[config.mk]
export PLATFORM = ihp-sg13g2
export DESIGN_NAME = pwm_generator
export DESIGN_NICKNAME = d
export VERILOG_FILES = /design/src/rtl/pwm_generator.sv
export SDC_FILE = /design/constraint.sdc
export NUM_CORES = 1
export LEC_CHECK = 0
export ABC_AREA = 1
export BUFFER_PORTS_ARGS = -buffer_cell sg13g2_buf_2
export CAP_MARGIN = 20
export CORE_ASPECT_RATIO = 1.2
export CORE_MARGIN = 20
export CORE_UTILIZATION = 45
export CTS_CLUSTER_SIZE = 5
export DETAILED_ROUTE_END_ITERATION = 7
export MAX_ROUTING_LAYER = Metal4
export PLACE_DENSITY = 0.7
export SYNTH_ARGS = -nofsm -noshare
export SYNTH_HDL_FRONTEND = slang
export SYNTH_SLANG_ARGS = --single-unit
[constraint.sdc]
create_clock -name clk -period 1.1 [get_ports clk]
set_input_delay 0.11 -clock clk [delete_from_list [all_inputs] [get_ports clk]]
set_output_delay 0.11 -clock clk [all_outputs]
set_load 0.01 [all_outputs]
[src/rtl/pwm_generator.sv]
// ----------------------------------------------------------------------------
// pwm_generator
//
// Converts the 6-bit level from the upstream rate limiter into a fixed-period
// PWM waveform. The period is 64 ticks, and one tick lasts PRESCALE clocks.
// The requested level is copied into a shadow register (duty_active) only at
// a period boundary. A level change in the middle of a period therefore
// cannot shorten or lengthen the pulse that is already running.
//
// When en drops, the block finishes the current period (DRAIN) and then
// stops. Raising en again during DRAIN resumes operation without restarting
// the period. Reset aborts at once and does not drain.
//
// Parameters
//   PRESCALE      clocks per PWM tick, 1..256
//
// Ports
//   clk           system clock, rising edge
//   rst           asynchronous reset, active low
//   en            run request, level-sensitive
//   duty          requested level 0..63
//   pwm_out       registered PWM waveform; high duty_active*PRESCALE clocks
//   period_start  registered one-clock pulse on the first tick of a period
//   busy          registered, high whenever the FSM is not IDLE
//   duty_active   shadow duty currently in use
//   dbg_state     FSM state for checkers: 0 = IDLE, 1 = RUN, 2 = DRAIN
//
// The registered outputs are computed from the counters of the current cycle,
// so they lag the counters by one clock.
// ----------------------------------------------------------------------------
module pwm_generator #(
   parameter int PRESCALE = 1
) (
   input  logic       clk,
   input  logic       rst,
   input  logic       en,
   input  logic [5:0] duty,
   output logic       pwm_out,
   output logic       period_start,
   output logic       busy,
   output logic [5:0] duty_active,
   output logic [1:0] dbg_state
);

   typedef enum logic [1:0] {
      IDLE  = 2'd0,
      RUN   = 2'd1,
      DRAIN = 2'd2
   } state_t;

   localparam logic [7:0] PRE_LAST = 8'(PRESCALE - 1);

   state_t     state;
   logic [7:0] pre;
   logic [5:0] cnt;
   logic       tick;
   logic       wrap;

   assign tick      = (pre == PRE_LAST);
   // Last tick of the period; this is the only point where duty reloads
   // or where DRAIN may stop.
   assign wrap      = tick && (cnt == 6'd63);
   assign dbg_state = state;

   always_ff @(posedge clk or negedge rst) begin
      if (!rst) begin
         state        <= IDLE;
         pre          <= 8'd0;
         cnt          <= 6'd0;
         duty_active  <= 6'd0;
         pwm_out      <= 1'b0;
         period_start <= 1'b0;
         busy         <= 1'b0;
      end else begin
         // The waveform outputs use the pre-update counters and state.
         pwm_out      <= (state != IDLE) && (cnt < duty_active);
         period_start <= (state != IDLE) && (cnt == 6'd0) && (pre == 8'd0);

         case (state)
            IDLE: begin
               pre <= 8'd0;
               cnt <= 6'd0;
               if (en) begin
                  duty_active <= duty;
                  state       <= RUN;
                  busy        <= 1'b1;
               end else begin
                  busy <= 1'b0;
               end
            end

            RUN: begin
               pre <= tick ? 8'd0 : pre + 8'd1;
               if (tick) cnt <= cnt + 6'd1;   // 63 wraps to 0
               if (wrap) duty_active <= duty;
               state <= en ? RUN : DRAIN;
               busy  <= 1'b1;
            end

            DRAIN: begin
               pre <= tick ? 8'd0 : pre + 8'd1;
               if (tick) cnt <= cnt + 6'd1;
               if (en) begin
                  // Resuming wins over stopping, even on the wrap cycle.
                  if (wrap) duty_active <= duty;
                  state <= RUN;
                  busy  <= 1'b1;
               end else if (wrap) begin
                  pre   <= 8'd0;
                  cnt   <= 6'd0;
                  state <= IDLE;
                  busy  <= 1'b0;
               end else begin
                  busy <= 1'b1;
               end
            end

            default: begin
               pre   <= 8'd0;
               cnt   <= 6'd0;
               state <= IDLE;
               busy  <= 1'b0;
            end
         endcase
      end
   end

endmodule

-- Yosys cells after proc, flatten, opt, wreduce, memory -nomap -nowiden
Cells that the tools add are included.
- bits in registers: 25
- input bits: 9
- output and inout bits: 11
- word-level logic and storage cells: 48
- add/subtract/negate cells: 2
- $lt $le $gt $ge: 1
- equality and inequality tests: 6
- mux-type cells: 21
- reductions and logical operators: 11
- operators by type and width (kind ; count):
    6-bit two-way mux ; 6
    8-bit two-way mux ; 3
    6-bit case mux with 3 select lines ; 1
    8-bit case mux with 2 select lines ; 1
    6-bit case mux with 2 select lines ; 1
    8-bit by 1-bit adder with 8-bit output, second input constant ; 1
    8-bit zero test ; 1
    2-bit two-way mux ; 4
    6-bit by 1-bit adder with 6-bit output, second input constant ; 1
    6-bit == test, second input constant ; 1
    6-bit zero test ; 1
    6-bit < comparator ; 1
    2-bit case mux with 3 select lines ; 1
    1-bit logical AND ; 4
    2-bit inequality test, second input constant ; 2
    1-bit two-way mux ; 3
    3-bit inequality test, second input constant ; 1
    1-bit case mux with 3 select lines ; 1
    3-bit AND reduction ; 1
    3-bit nonzero test ; 1
    2-bit by 1-bit == test with 1-bit output, second input constant ; 1
    2-bit == test, second input constant ; 1
    2-bit zero test ; 1
    2-bit AND reduction ; 1
    2-bit nonzero test ; 1

-- Logic depth before layout (Yosys ltp)
Gate-level depths: netlist of run 1.
- word-level depth: 5
- mapped depth: 12
- depth with buffers taken out: 12

-- Worst setup path after synthesis of run 1
OpenSTA, ideal clock, no wires.
- kind: reg2reg
- start: reg pre[5]
- end: reg duty_active[1]
- library setup time: 119 ps
- arrival: 988 ps
- data required time: 981 ps
- slack: -7 ps
- stages on the path, launching flop included: 11
- buffers on the path: 0
- period minus slack after synthesis: 1107 ps
- path through: dfrbpq_1 -> nor2_2 -> nand2_2 -> nor2_2 -> nand3_1 -> nor3_2 -> nand3_1 -> nand2_2 -> nand2_2 -> nand2_1 -> nand2_1
- cells in the longest elaborated chain, start to end: 5
- RTL lines (item ; line ; RTL):
    start, declared ; 54 ; logic [7:0] pre;
    start signal, assigned ; 93 ; pre <= tick ? 8'd0 : pre + 8'd1;
    start signal, assigned ; 101 ; pre <= tick ? 8'd0 : pre + 8'd1;
    8-bit zero test (*) ; 59 ; assign tick = (pre == PRE_LAST);
    1-bit logical AND (*) ; 62 ; assign wrap = tick && (cnt == 6'd63);
    6-bit two-way mux (*) ; - ;
    6-bit two-way mux ; - ;
    6-bit case mux with 3 select lines (*) ; - ;
    end signal, assigned ; 84 ; duty_active <= duty;
    end signal, assigned ; 95 ; if (wrap) duty_active <= duty;
    end signal, assigned ; 105 ; if (wrap) duty_active <= duty;
    end, declared ; 41 ; output logic [5:0] duty_active,
Every way passes the cells marked *; elsewhere a longest branch is shown, timed or not. The select of a mux whose other input is x is not followed.
A chain may end at the register's enable or synchronous reset.

-- Final worst setup path of run 1
- start: reg pre[5]
- end: reg duty_active[3]
Same word-level chain as after synthesis.

==> out/results.txt, run 1 <==
commonest non-fill, non-tap cells in the layout = 20 x inv_1, 20 x dfrbpq_1, 20 x buf_2
post-synthesis simple-gate area fraction = 30.2%
slew at the pin closest to its max-slew limit = 378 ps
maximum clock path buffer count = 2
Syn Area/Cell = 15.7 µm²
cell chain of the critical path = nor2_2 > nand2_2 > nor2_2 > nand3_1 > nor3_2 > nand3_1 > nand2_2 > buf_1 > nand3_1 > nand2_1
Die Ht = 115 µm
NumNets Final = 186
max-fanout violation count = 0
min Tclk post-route = 1110 ps
Vias/cell = 5.61
via count = 999
Compound-Gate Fraction of Synth Area = 5.68%
GRT overflow = 0
IO Pins = 20
clock share of power = 17.8%
max cap viols = 0
share of layout cells above drive strength 1 = 27.5%
syn nets = 143
Initial Util = 47.4%
Worst slew margin = 84.9%
Metal3 WL = 1400 µm
Tap Count = 0
RSZ-0062 raised after global routing = yes
endpoint class of the critical path = flip-flop
RR Startpoint = pre[5]$_DFF_PN0_
# DRC = 0
final slew viol count = 0
fmax = 904 MHz
R2R Setup Slk = -6 ps
first-pass GRT wire length = 5680 µm
Hold-fix buffers, CTS = 0
number of global-route vias before repair = 1,011
Crit Path Class = reg -> reg
wire length per cell = 19.4 µm
Internal = 1660 µW
Pleak = 0.131 µW
Psw = 395 µW
die area = 11,800 µm²
skew final = 5.17 ps
routed wl Metal4 = 122 µm
final hold violations = 0
post-synthesis mux area share = 0%
CTS tree = built
CTS Buf Count = 5
final setup TNS = -7.26 ps
Core Footprint = 4450 µm²
slowest cell delay on critical path = 190 ps
drt first pass iters = 4
RR Endpoint = duty_active[3]$_DFFE_PN0P_
post-DP HPWL = 2670 µm
Metal2 wire length = 1940 µm
CP Launch Type = flip-flop
uppermost layer routed = Metal4
ant diodes = 0
Post-Synthesis Cell Area = 2110 µm²
xor/xnor share of the synthesized area = 0%
clock tree root driver cell = buf_4
initial antenna violation count = 0
WHS = 43.4 ps
Cells on Worst Hold Path = 2
delay-heaviest family, CP = simple AND/OR/NAND/NOR gates
CP Buf/Inv Count = 1
largest family of logic cells by synthesized area = simple AND/OR/NAND/NOR gates
Critical Path Fanout Max = 6
initial DRC count = 57
critical path data arrival time = 1180 ps
area of the multi-input gates = 778 µm²
port bufs = 19
Die X = 102 µm
Worst Setup Slack, final = -6.35 ps
Yosys cell types = 18
HP Start = en
CP Data Required Time = 1170 ps
fill count = 251
DRT Wirelength = 3460 µm
Min-Delay Endpoint = dbg_state[1]$_DFFE_PN0P_
Flop pwr share = 68.5%
clock transition at the registers of the reported paths = 50 ps
Num Clock Sinks = 25
PwrDens = 812 nW/µm²
gpl congestion = 0.644
Register Area = 1230 µm²
logic gate share of total power = 13.7%
VDD IR max = 0.0120 V
synthesized flop and latch total = 25
yosys warns = 1
final setup violation count = 2
H-tree depth = 2
most used cell, CP = nand3_1
min-delay worst type = in -> reg
outcome = finished with violations
failing checks = negative setup slack
Clk Latency, worst-skew pair = 190 ps
Switching Fraction = 19.3%
Worst path slowest cell = dfrbpq_1
Syn-to-layout area delta = 20.0%
largest net degree at the start of global routing = 9
Syn Inst Count = 134
GR Util All Layers = 6.35%
row count = 19
Period Utilization, post-route = 101%
sequential fraction of the synthesis area = 58.1%
FF-to-FF path depth = 10
remaining antenna violation count = 0
final cells by class:
type                       instances  area share [%]
clock buffer                       5            2.87
inverter                          20            4.52
clock inverter                     3           0.646
sequential                        25            48.8
timing repair buffer              38            12.3
multi-input combinational         87            30.8
worst register-to-register path, stage by stage, from the launching register on:
cell and delay [ps]:
dfrbpq_1 190, nor2_2 60, nand2_2 60, nor2_2 70
nand3_1 100, nor3_2 100, nand3_1 100, nand2_2 80
buf_1 90, nand3_1 80, nand2_1 60
layer usage:
layer   track usage [%]  vias up
Metal1                -      540
Metal3             6.53       29
Metal2             12.4      430
Metal4                0        0
Metal5                -        -
cell usage after synthesis (all sizes together):
library cell	number	share of area, %
nand2b	1	0.43
a22oi	3	1.5
a221oi	1	0.69
nand4	1	0.52
o21ai	5	2.2
dfrbpq	25	58
inv	20	5.2
buf	2	0.78
nand2	23	8.6
nor3	15	6.8
a21oi	3	1.3
nor2	24	9.1
nand3	8	3.4
nor2b	3	1.3
power by group through the flow:
stage | Clock, µW | Combinational, µW | Sequential (µW)
2_1_floorplan | 0 | 127 | 1430
3_3_place_gp | 0 | 266 | 1420
3_5_place_dp | 0 | 271 | 1420
4_1_cts | 380 | 283 | 1410
5_1_grt | 406 | 315 | 1410
6_report | 366 | 281 | 1400
registers in the layout, summed over array words and instances (netlist names):
signal        flops
dbg_state         2
pwm_out           1
duty_active       6
period_start      1
pre               8
busy              1
cnt               6
what timing repair did:
action	in CTS	in global routing
setup buffers	4	1
endpoints found under the setup margin	7	11
hold endpoints to repair	0	0
gates resized for setup	4	10
pin swaps	4	0
cells by family after synthesis:
| family | after synthesis |
|---|---|
| AND/OR/NAND/NOR | 75 |
| flip-flops | 25 |
| buffers and inverters | 22 |
| AO/OA/AOI/OAI | 12 |
worst max-delay path by stage:
| stage | start | endpoint | depth (start not counted) |
|---|---|---|---|
| floorplan | pre[6]$_DFF_PN0_ | duty_active[1]$_DFFE_PN0P_ | 10 |
| global placement | pre[0]$_DFF_PN0_ | duty_active[5]$_DFFE_PN0P_ | 10 |
| detailed placement | pre[0]$_DFF_PN0_ | duty_active[5]$_DFFE_PN0P_ | 10 |
| CTS | pre[5]$_DFF_PN0_ | duty_active[3]$_DFFE_PN0P_ | 10 |
| global route | pre[5]$_DFF_PN0_ | duty_active[0]$_DFFE_PN0P_ | 10 |
| finish | pre[5]$_DFF_PN0_ | duty_active[3]$_DFFE_PN0P_ | 10 |
through the flow:
stage	cell area [µm²]	power [µW]	cells	setup WS, ps	utilization, %
CTS	2510	2070	179	-9.48	56.4
global route	2530	2140	178	-124	56.8
finish	2530	2050	178	-6.35	56.8
global placement	2380	1680	167	9.50	53.5
detailed placement	2380	1690	167	-21.3	53.5
floorplan	2110	1560	134	-3.68	-
No activity file was read; power rests on OpenSTA's default activity.
==> inputs of run 2 (changes only) <==
- CORE_MARGIN: 20 -> default
- CTS_BUF_LIST: default -> sg13g2_buf_4 sg13g2_buf_8 sg13g2_buf_16
- PLACE_DENSITY: 0.7 -> 0.69
==> run 2 against run 1 <==
  * The flow still finishes with violations (negative setup slack)
  * Clock power grew 2%
  * Register-to-register slack got worse by 70 ps
  * Count of clock-buffer cells in the layout unchanged
  * Power is 1.2% higher
  * Die area fell by 9.0%
  * Worst hold slack got worse by 5.2 ps
  * Sequential share of layout area is 1.5 points lower
  * Global-route usage grew 0.47 points
  * Critical path depth did not move
==> out/results.txt, run 2 (synthesized netlist as in run 1, its figures left out) <==
RR Startpoint = pre[4]$_DFF_PN0_
Worst Setup Slack, final = -74.9 ps (-68.6 ps)
gpl congestion = 0.653 (+1.4%)
PwrDens = 797 nW/µm² (-1.8%)
fmax = 851 MHz (-5.8%)
wire length per cell = 18.9 µm (-2.6%)
final hold violations = 0 (unchanged)
Period Utilization, post-route = 107% (+6.2 points)
Total Power = 2080 µW (+1.2%)
critical path data arrival time = 1260 ps (+80 ps)
FF-to-FF path depth = 10 (unchanged)
Flop pwr share = 67.8% (-0.7 points)
failing checks = negative setup slack
Largest regs = pre: 8 flops, cnt: 6 flops, duty_active: 6 flops
Tap Count = 0 (unchanged)
DRT Wirelength = 3500 µm (+1.2%)
Initial Util = 47.4% (unchanged)
Hold-fix buffers, CTS = 0 (unchanged)
Internal = 1670 µW (+1.1%)
RR Endpoint = duty_active[1]$_DFFE_PN0P_
ant diodes = 0 (unchanged)
post-DP HPWL = 2680 µm (+0.28%)
maximum clock path buffer count = 2 (unchanged)
GRT overflow = 0 (unchanged)
CTS Buf Count = 5 (unchanged)
Core Footprint = 4450 µm² (unchanged)
Register Area = 1230 µm² (unchanged)
port bufs = 19 (unchanged)
slowest cell delay on critical path = 190 ps (about the same)
clock transition at the registers of the reported paths = 50 ps (about the same)
first-pass GRT wire length = 5700 µm (+0.39%)
Syn-to-layout area delta = 23.7%
Worst path slowest cell = dfrbpq_2
Die Ht = 110 µm (-4.3%)
clock tree root driver cell = buf_4
H-tree depth = 2 (unchanged)
outcome = finished with violations
max reg flops = 8 (unchanged)
row count = 19 (unchanged)
commonest non-fill, non-tap cells in the layout = 24 x buf_1, 21 x inv_1, 20 x dfrbpq_1
CP startpoint = pre[4]$_DFF_PN0_
R2R Setup Slk = -70 ps (-70 ps)
drt first pass iters = 4 (unchanged)
endpoint class of the critical path = flip-flop
initial DRC count = 86 (+51%)
die area = 10,700 µm² (-9.0%)
Worst slew margin = 84.6% (-0.33 points)
Design Area, Final = 2610 µm² (+3.1%)
largest register by flop count = pre
remaining antenna violation count = 0 (unchanged)
largest net degree at the start of global routing = 9 (unchanged)
Num Clock Sinks = 25 (unchanged)
final setup TNS = -416 ps (-408 ps)
Worst setup endpoint = duty_active[1]$_DFFE_PN0P_
via count = 1,001 (+0.20%)
number of global-route vias before repair = 999 (-1.2%)
Clk Latency, worst-skew pair = 190 ps (about the same)
Switching Fraction = 19.4% (+0.13 points)
area of the multi-input gates = 777 µm² (-0.23%)
Pleak = 0.125 µW (-5.0%)
Crit Path Class = reg -> reg
CP Launch Type = flip-flop
share of layout cells above drive strength 1 = 25.9% (-1.6 points)
CP Data Required Time = 1180 ps (about the same)
# DRC = 0 (unchanged)
initial antenna violation count = 0 (unchanged)
cell chain of the critical path = nor2_2 > nand2_2 > nor2_2 > nand3_1 > nor3_2 > nand3_1 > nand2_2 > nand2_2 > nand2_1 > nand2_1
Critical Path Fanout Max = 7 (+1)
most common cell after layout, fill and taps aside = buf_1
slew at the pin closest to its max-slew limit = 386 ps (+8.30 ps)
max cap viols = 0 (unchanged)
max-fanout violation count = 0 (unchanged)
fill count = 260 (+3.6%)
RSZ-0062 raised after global routing = yes
Vias/cell = 5.41 (-3.6%)
clock share of power = 17.9% (about the same)
NumNets Final = 193 (+3.8%)
most used cell, CP = nand2_2
WHS = 38.2 ps (-5.20 ps)
final setup violation count = 7 (+5)
final slew viol count = 0 (unchanged)
min Tclk post-route = 1170 ps (+68.6 ps)
placed cell area = 2400 µm² (+0.69%)
VDD IR max = 0.00542 V (-55%)
CTS tree = built
IO Pins = 20 (unchanged)
min-delay worst type = in -> reg
Psw = 403 µW (+1.9%)
GR Util All Layers = 6.81% (+0.47 points)
logic gate share of total power = 14.3% (+0.6 points)
Die X = 97.5 µm (-4.9%)
skew final = 5.06 ps (-0.101 ps)
## run 2: cell count changes in the layout (fill, tap and decap cells not counted), moves of 2 or more
cell	previous run	this run
nand2_1	14	16
buf_1	18	24
buf_8	0	2
nand2_2	9	7
## run 2: layout make-up
| type | instances | share of cell area [%] |
|---|---|---|
| repair buffers | 45 | 15.1 |
| inverters | 20 | 4.32 |
| clock inverters | 3 | 0.627 |
| clock buffers | 5 | 2.79 |
| multi-input cells | 87 | 29.8 |
| flip-flops and latches | 25 | 47.4 |
## run 2: power groups by stage
stage	clock network (µW)	logic (µW)	registers (µW)
after floorplan	0	127	1430
after global placement	0	273	1420
after detailed placement	0	277	1420
after CTS	380	288	1410
after global routing	424	333	1420
final	372	297	1410
## run 2: metal layers
metal,global-route usage (%),routed length [µm]
Metal5,-,0
Metal4,0,73
Metal3,7.40,1400
Metal2,12.8,2020
## run 2: worst min-delay path by stage
stage          from                  endpoint  slack (ps)  cells after the start
2_1_floorplan    en  dbg_state[1]$_DFFE_PN0P_         160                      1
3_3_place_gp     en  dbg_state[1]$_DFFE_PN0P_         230                      2
3_5_place_dp     en  dbg_state[1]$_DFFE_PN0P_         230                      2
4_1_cts          en  dbg_state[1]$_DFFE_PN0P_          20                      2
5_1_grt          en  dbg_state[1]$_DFFE_PN0P_          20                      2
6_report         en  dbg_state[1]$_DFFE_PN0P_          40                      2
## run 2: metrics by stage
stage / instances / utilization (%) / setup WS [ps]
floorplan: 134 / - / -3.68
global placement: 167 / 53.9 / 2.31
detailed placement: 167 / 53.9 / -34.0
CTS: 183 / 57.3 / -32.3
global route: 185 / 58.6 / -200
finish: 185 / 58.6 / -74.9
## run 2: what timing repair did
action / 4_1_cts / 5_1_grt
endpoints found under the setup margin: 7 / 13
pin swaps: 1 / 2
setup buffers: 8 / 4
hold endpoints to repair: 0 / 0
resized for setup: 1 / 11
## run 2: worst max-delay path, delay by kind of cell, from the launching register on
kind | cells | cell delay, ps
DFF | 1 | 190
and+or+nand+nor | 10 | 870
==> inputs of run 3 (changes only) <==
- PLACE_DENSITY: 0.69 -> default
- PLACE_DENSITY_LB_ADDON: default -> 0.08
==> run 3 against run 2 <==
  * The flow still finishes with violations (negative setup slack)
  * Combinational power down 2%
  * Worst hold slack gained 11 ps
  * Sequential power is essentially flat
  * Die area stayed put
  * Fmax up 2.0%
  * Setup slack improved by 23 ps
  * Via count rose by 5.0%
  * Sequential cell count unchanged
  * Final cell count grew 2.7%
==> out/results.txt, run 3 (synthesized netlist as in run 1, its figures left out) <==
skew final = 3.75 ps (-1.31 ps)
Largest regs = pre: 8 flops, cnt: 6 flops, duty_active: 6 flops
Inst Count DP = 169 (+1.2%)
CTS tree = built
critical path data arrival time = 1220 ps (-40 ps)
outcome = finished with violations
Design Area, Final = 2660 µm² (+1.9%)
post-DP HPWL = 2870 µm (+7.1%)
endpoint class of the critical path = flip-flop
GRT overflow = 0 (unchanged)
fmax = 868 MHz (+2.0%)
max-fanout violation count = 0 (unchanged)
Period Utilization, post-route = 105% (-2.1 points)
clock transition at the registers of the reported paths = 50 ps (about the same)
gpl congestion = 0.606 (-7.1%)
clock share of power = 18.2% (+0.3 points)
commonest non-fill, non-tap cells in the layout = 27 x buf_1, 23 x buf_2, 21 x dfrbpq_1
Num Clock Sinks = 25 (unchanged)
clock tree root driver cell = buf_4
row count = 19 (unchanged)
NumNets Final = 198 (+2.6%)
Syn-to-layout area delta = 26.1%
delay-heaviest family, CP = buffers and inverters
final slew viol count = 0 (unchanged)
number of global-route vias before repair = 1,007 (+0.80%)
remaining antenna violation count = 0 (unchanged)
H-tree depth = 2 (unchanged)
slew at the pin closest to its max-slew limit = 322 ps (-64.7 ps)
drt first pass iters = 4 (unchanged)
via count = 1,051 (+5.0%)
fill count = 245 (-5.8%)
DRT Wirelength = 4020 µm (+15%)
IO Pins = 20 (unchanged)
port bufs = 19 (unchanged)
Clk Latency, worst-skew pair = 190 ps (about the same)
Pleak = 0.124 µW (-0.64%)
largest net degree at the start of global routing = 9 (unchanged)
number of standard cells in the final layout excluding fillers = 190 (+2.7%)
GR Util All Layers = 7.32% (+0.51 points)
final hold violations = 0 (unchanged)
first-pass GRT wire length = 6000 µm (+5.2%)
Core Footprint = 4450 µm² (unchanged)
logic gate share of total power = 14.0% (-0.3 points)
CP Buf/Inv Count = 10 (+10)
min Tclk post-route = 1150 ps (-23.1 ps)
ant diodes = 0 (unchanged)
final setup violation count = 5 (-2)
cell chain of the critical path = buf_1 > buf_1 > buf_1 > buf_1 > buf_1 > buf_1 > buf_1 > buf_1 > buf_1 > nand2_2 > inv_2 > nor2_2 > nor3_2
failing checks = negative setup slack
Crit Path Class = reg -> reg
initial antenna violation count = 0 (unchanged)
Psw = 411 µW (+2.0%)
Vias/cell = 5.53 (+2.2%)
Die X = 97.5 µm (unchanged)
slowest cell delay on critical path = 200 ps (about the same)
Tap Count = 0 (unchanged)
initial DRC count = 30 (-65%)
Worst Setup Slack, final = -51.8 ps (+23.1 ps)
Finished Core Util = 59.7% (+1.1 points)
CP Launch Type = flip-flop
share of layout cells above drive strength 1 = 31.1% (+5.1 points)
min-delay worst type = in -> reg
maximum clock path buffer count = 2 (unchanged)
max reg flops = 8 (unchanged)
Worst slew margin = 87.2% (+2.6 points)
largest register by flop count = pre
Internal = 1660 µW (-1.0%)
CP Data Required Time = 1170 ps (about the same)
VDD IR max = 0.0134 V (+150%)
RSZ-0062 raised after global routing = yes
most used cell, CP = buf_1
Register Area = 1230 µm² (-0.15%)
Critical Path Fanout Max = 3 (-4)
Worst path slowest cell = dfrbpq_2
Die Ht = 110 µm (unchanged)
wire length per cell = 21.2 µm (+12%)
die area = 10,700 µm² (unchanged)
placed cell area = 2400 µm² (about the same)
Initial Util = 47.4% (unchanged)
CTS Buf Count = 5 (unchanged)
most common cell after layout, fill and taps aside = buf_1
Flop pwr share = 67.8% (about the same)
max cap viols = 0 (unchanged)
PwrDens = 778 nW/µm² (-2.3%)
worst slack, placed = -29.2 ps (+4.73 ps)
Switching Fraction = 19.9% (+0.47 points)
area of the multi-input gates = 815 µm² (+4.9%)
# DRC = 0 (unchanged)
==> run 3: cell count changes in the layout (fill, tap and decap cells not counted), sizes merged <==
cell  before  now
buf       50   55
==> run 3: power by group through the flow <==
stage               registers [µW]  clock network (µW)  logic, µW
global placement              1420                   0        279
floorplan                     1430                   0        127
CTS                           1400                 386        292
global route                  1410                 425        323
finish                        1400                 376        290
detailed placement            1420                   0        286
==> run 3: metal layers <==
metal	share of wire, %	vias to the layer above	GRT usage [%]	wire [µm]
Metal3	37	28	7.09	1470
Metal5	0	-	-	0
Metal4	3.8	0	0	154
Metal1	-	564	-	-
Metal2	60	459	14.9	2400
==> run 3: final timing paths <==
kind	start	depth (start not counted)	slack, ps	end
max in group asynchronous	rst	2	660	duty_active[3]$_DFFE_PN0P_
min reg2reg	duty_active[3]$_DFFE_PN0P_	2	310	duty_active[3]$_DFFE_PN0P_
min	en	2	50	dbg_state[1]$_DFFE_PN0P_
max	pre[6]$_DFF_PN0_	13	-50	pre[7]$_DFF_PN0_
max reg2reg	pre[6]$_DFF_PN0_	13	-50	pre[7]$_DFF_PN0_
min in group asynchronous	rst	1	140	pwm_out$_DFF_PN0_
==> run 3: per-stage QoR <==
stage,power (µW),hold slack [ps],setup TNS (ps)
floorplan,1560,163,-20.9
finish,2070,48.9,-103
CTS,2080,49.8,-171
detailed placement,1700,256,-57.1
global route,2160,35.8,-1150
global placement,1690,256,0
==> run 3: layout make-up <==
type	instances	area share (%)
clock buffer	5	2.73
multi-input combinational	87	30.7
clock inverter	3	0.615
inverter	20	4.37
sequential	25	46.4
timing repair buffer	50	15.2
==> run 3: repair_timing <==
action / 4_1_cts / 5_1_grt
setup buffers: 5 / 19
endpoints found under the setup margin: 6 / 14
endpoints found under the hold margin: 0 / 0
pin swaps: 8 / 4
resized for setup: 7 / 16
hold buffers: 0 / 0
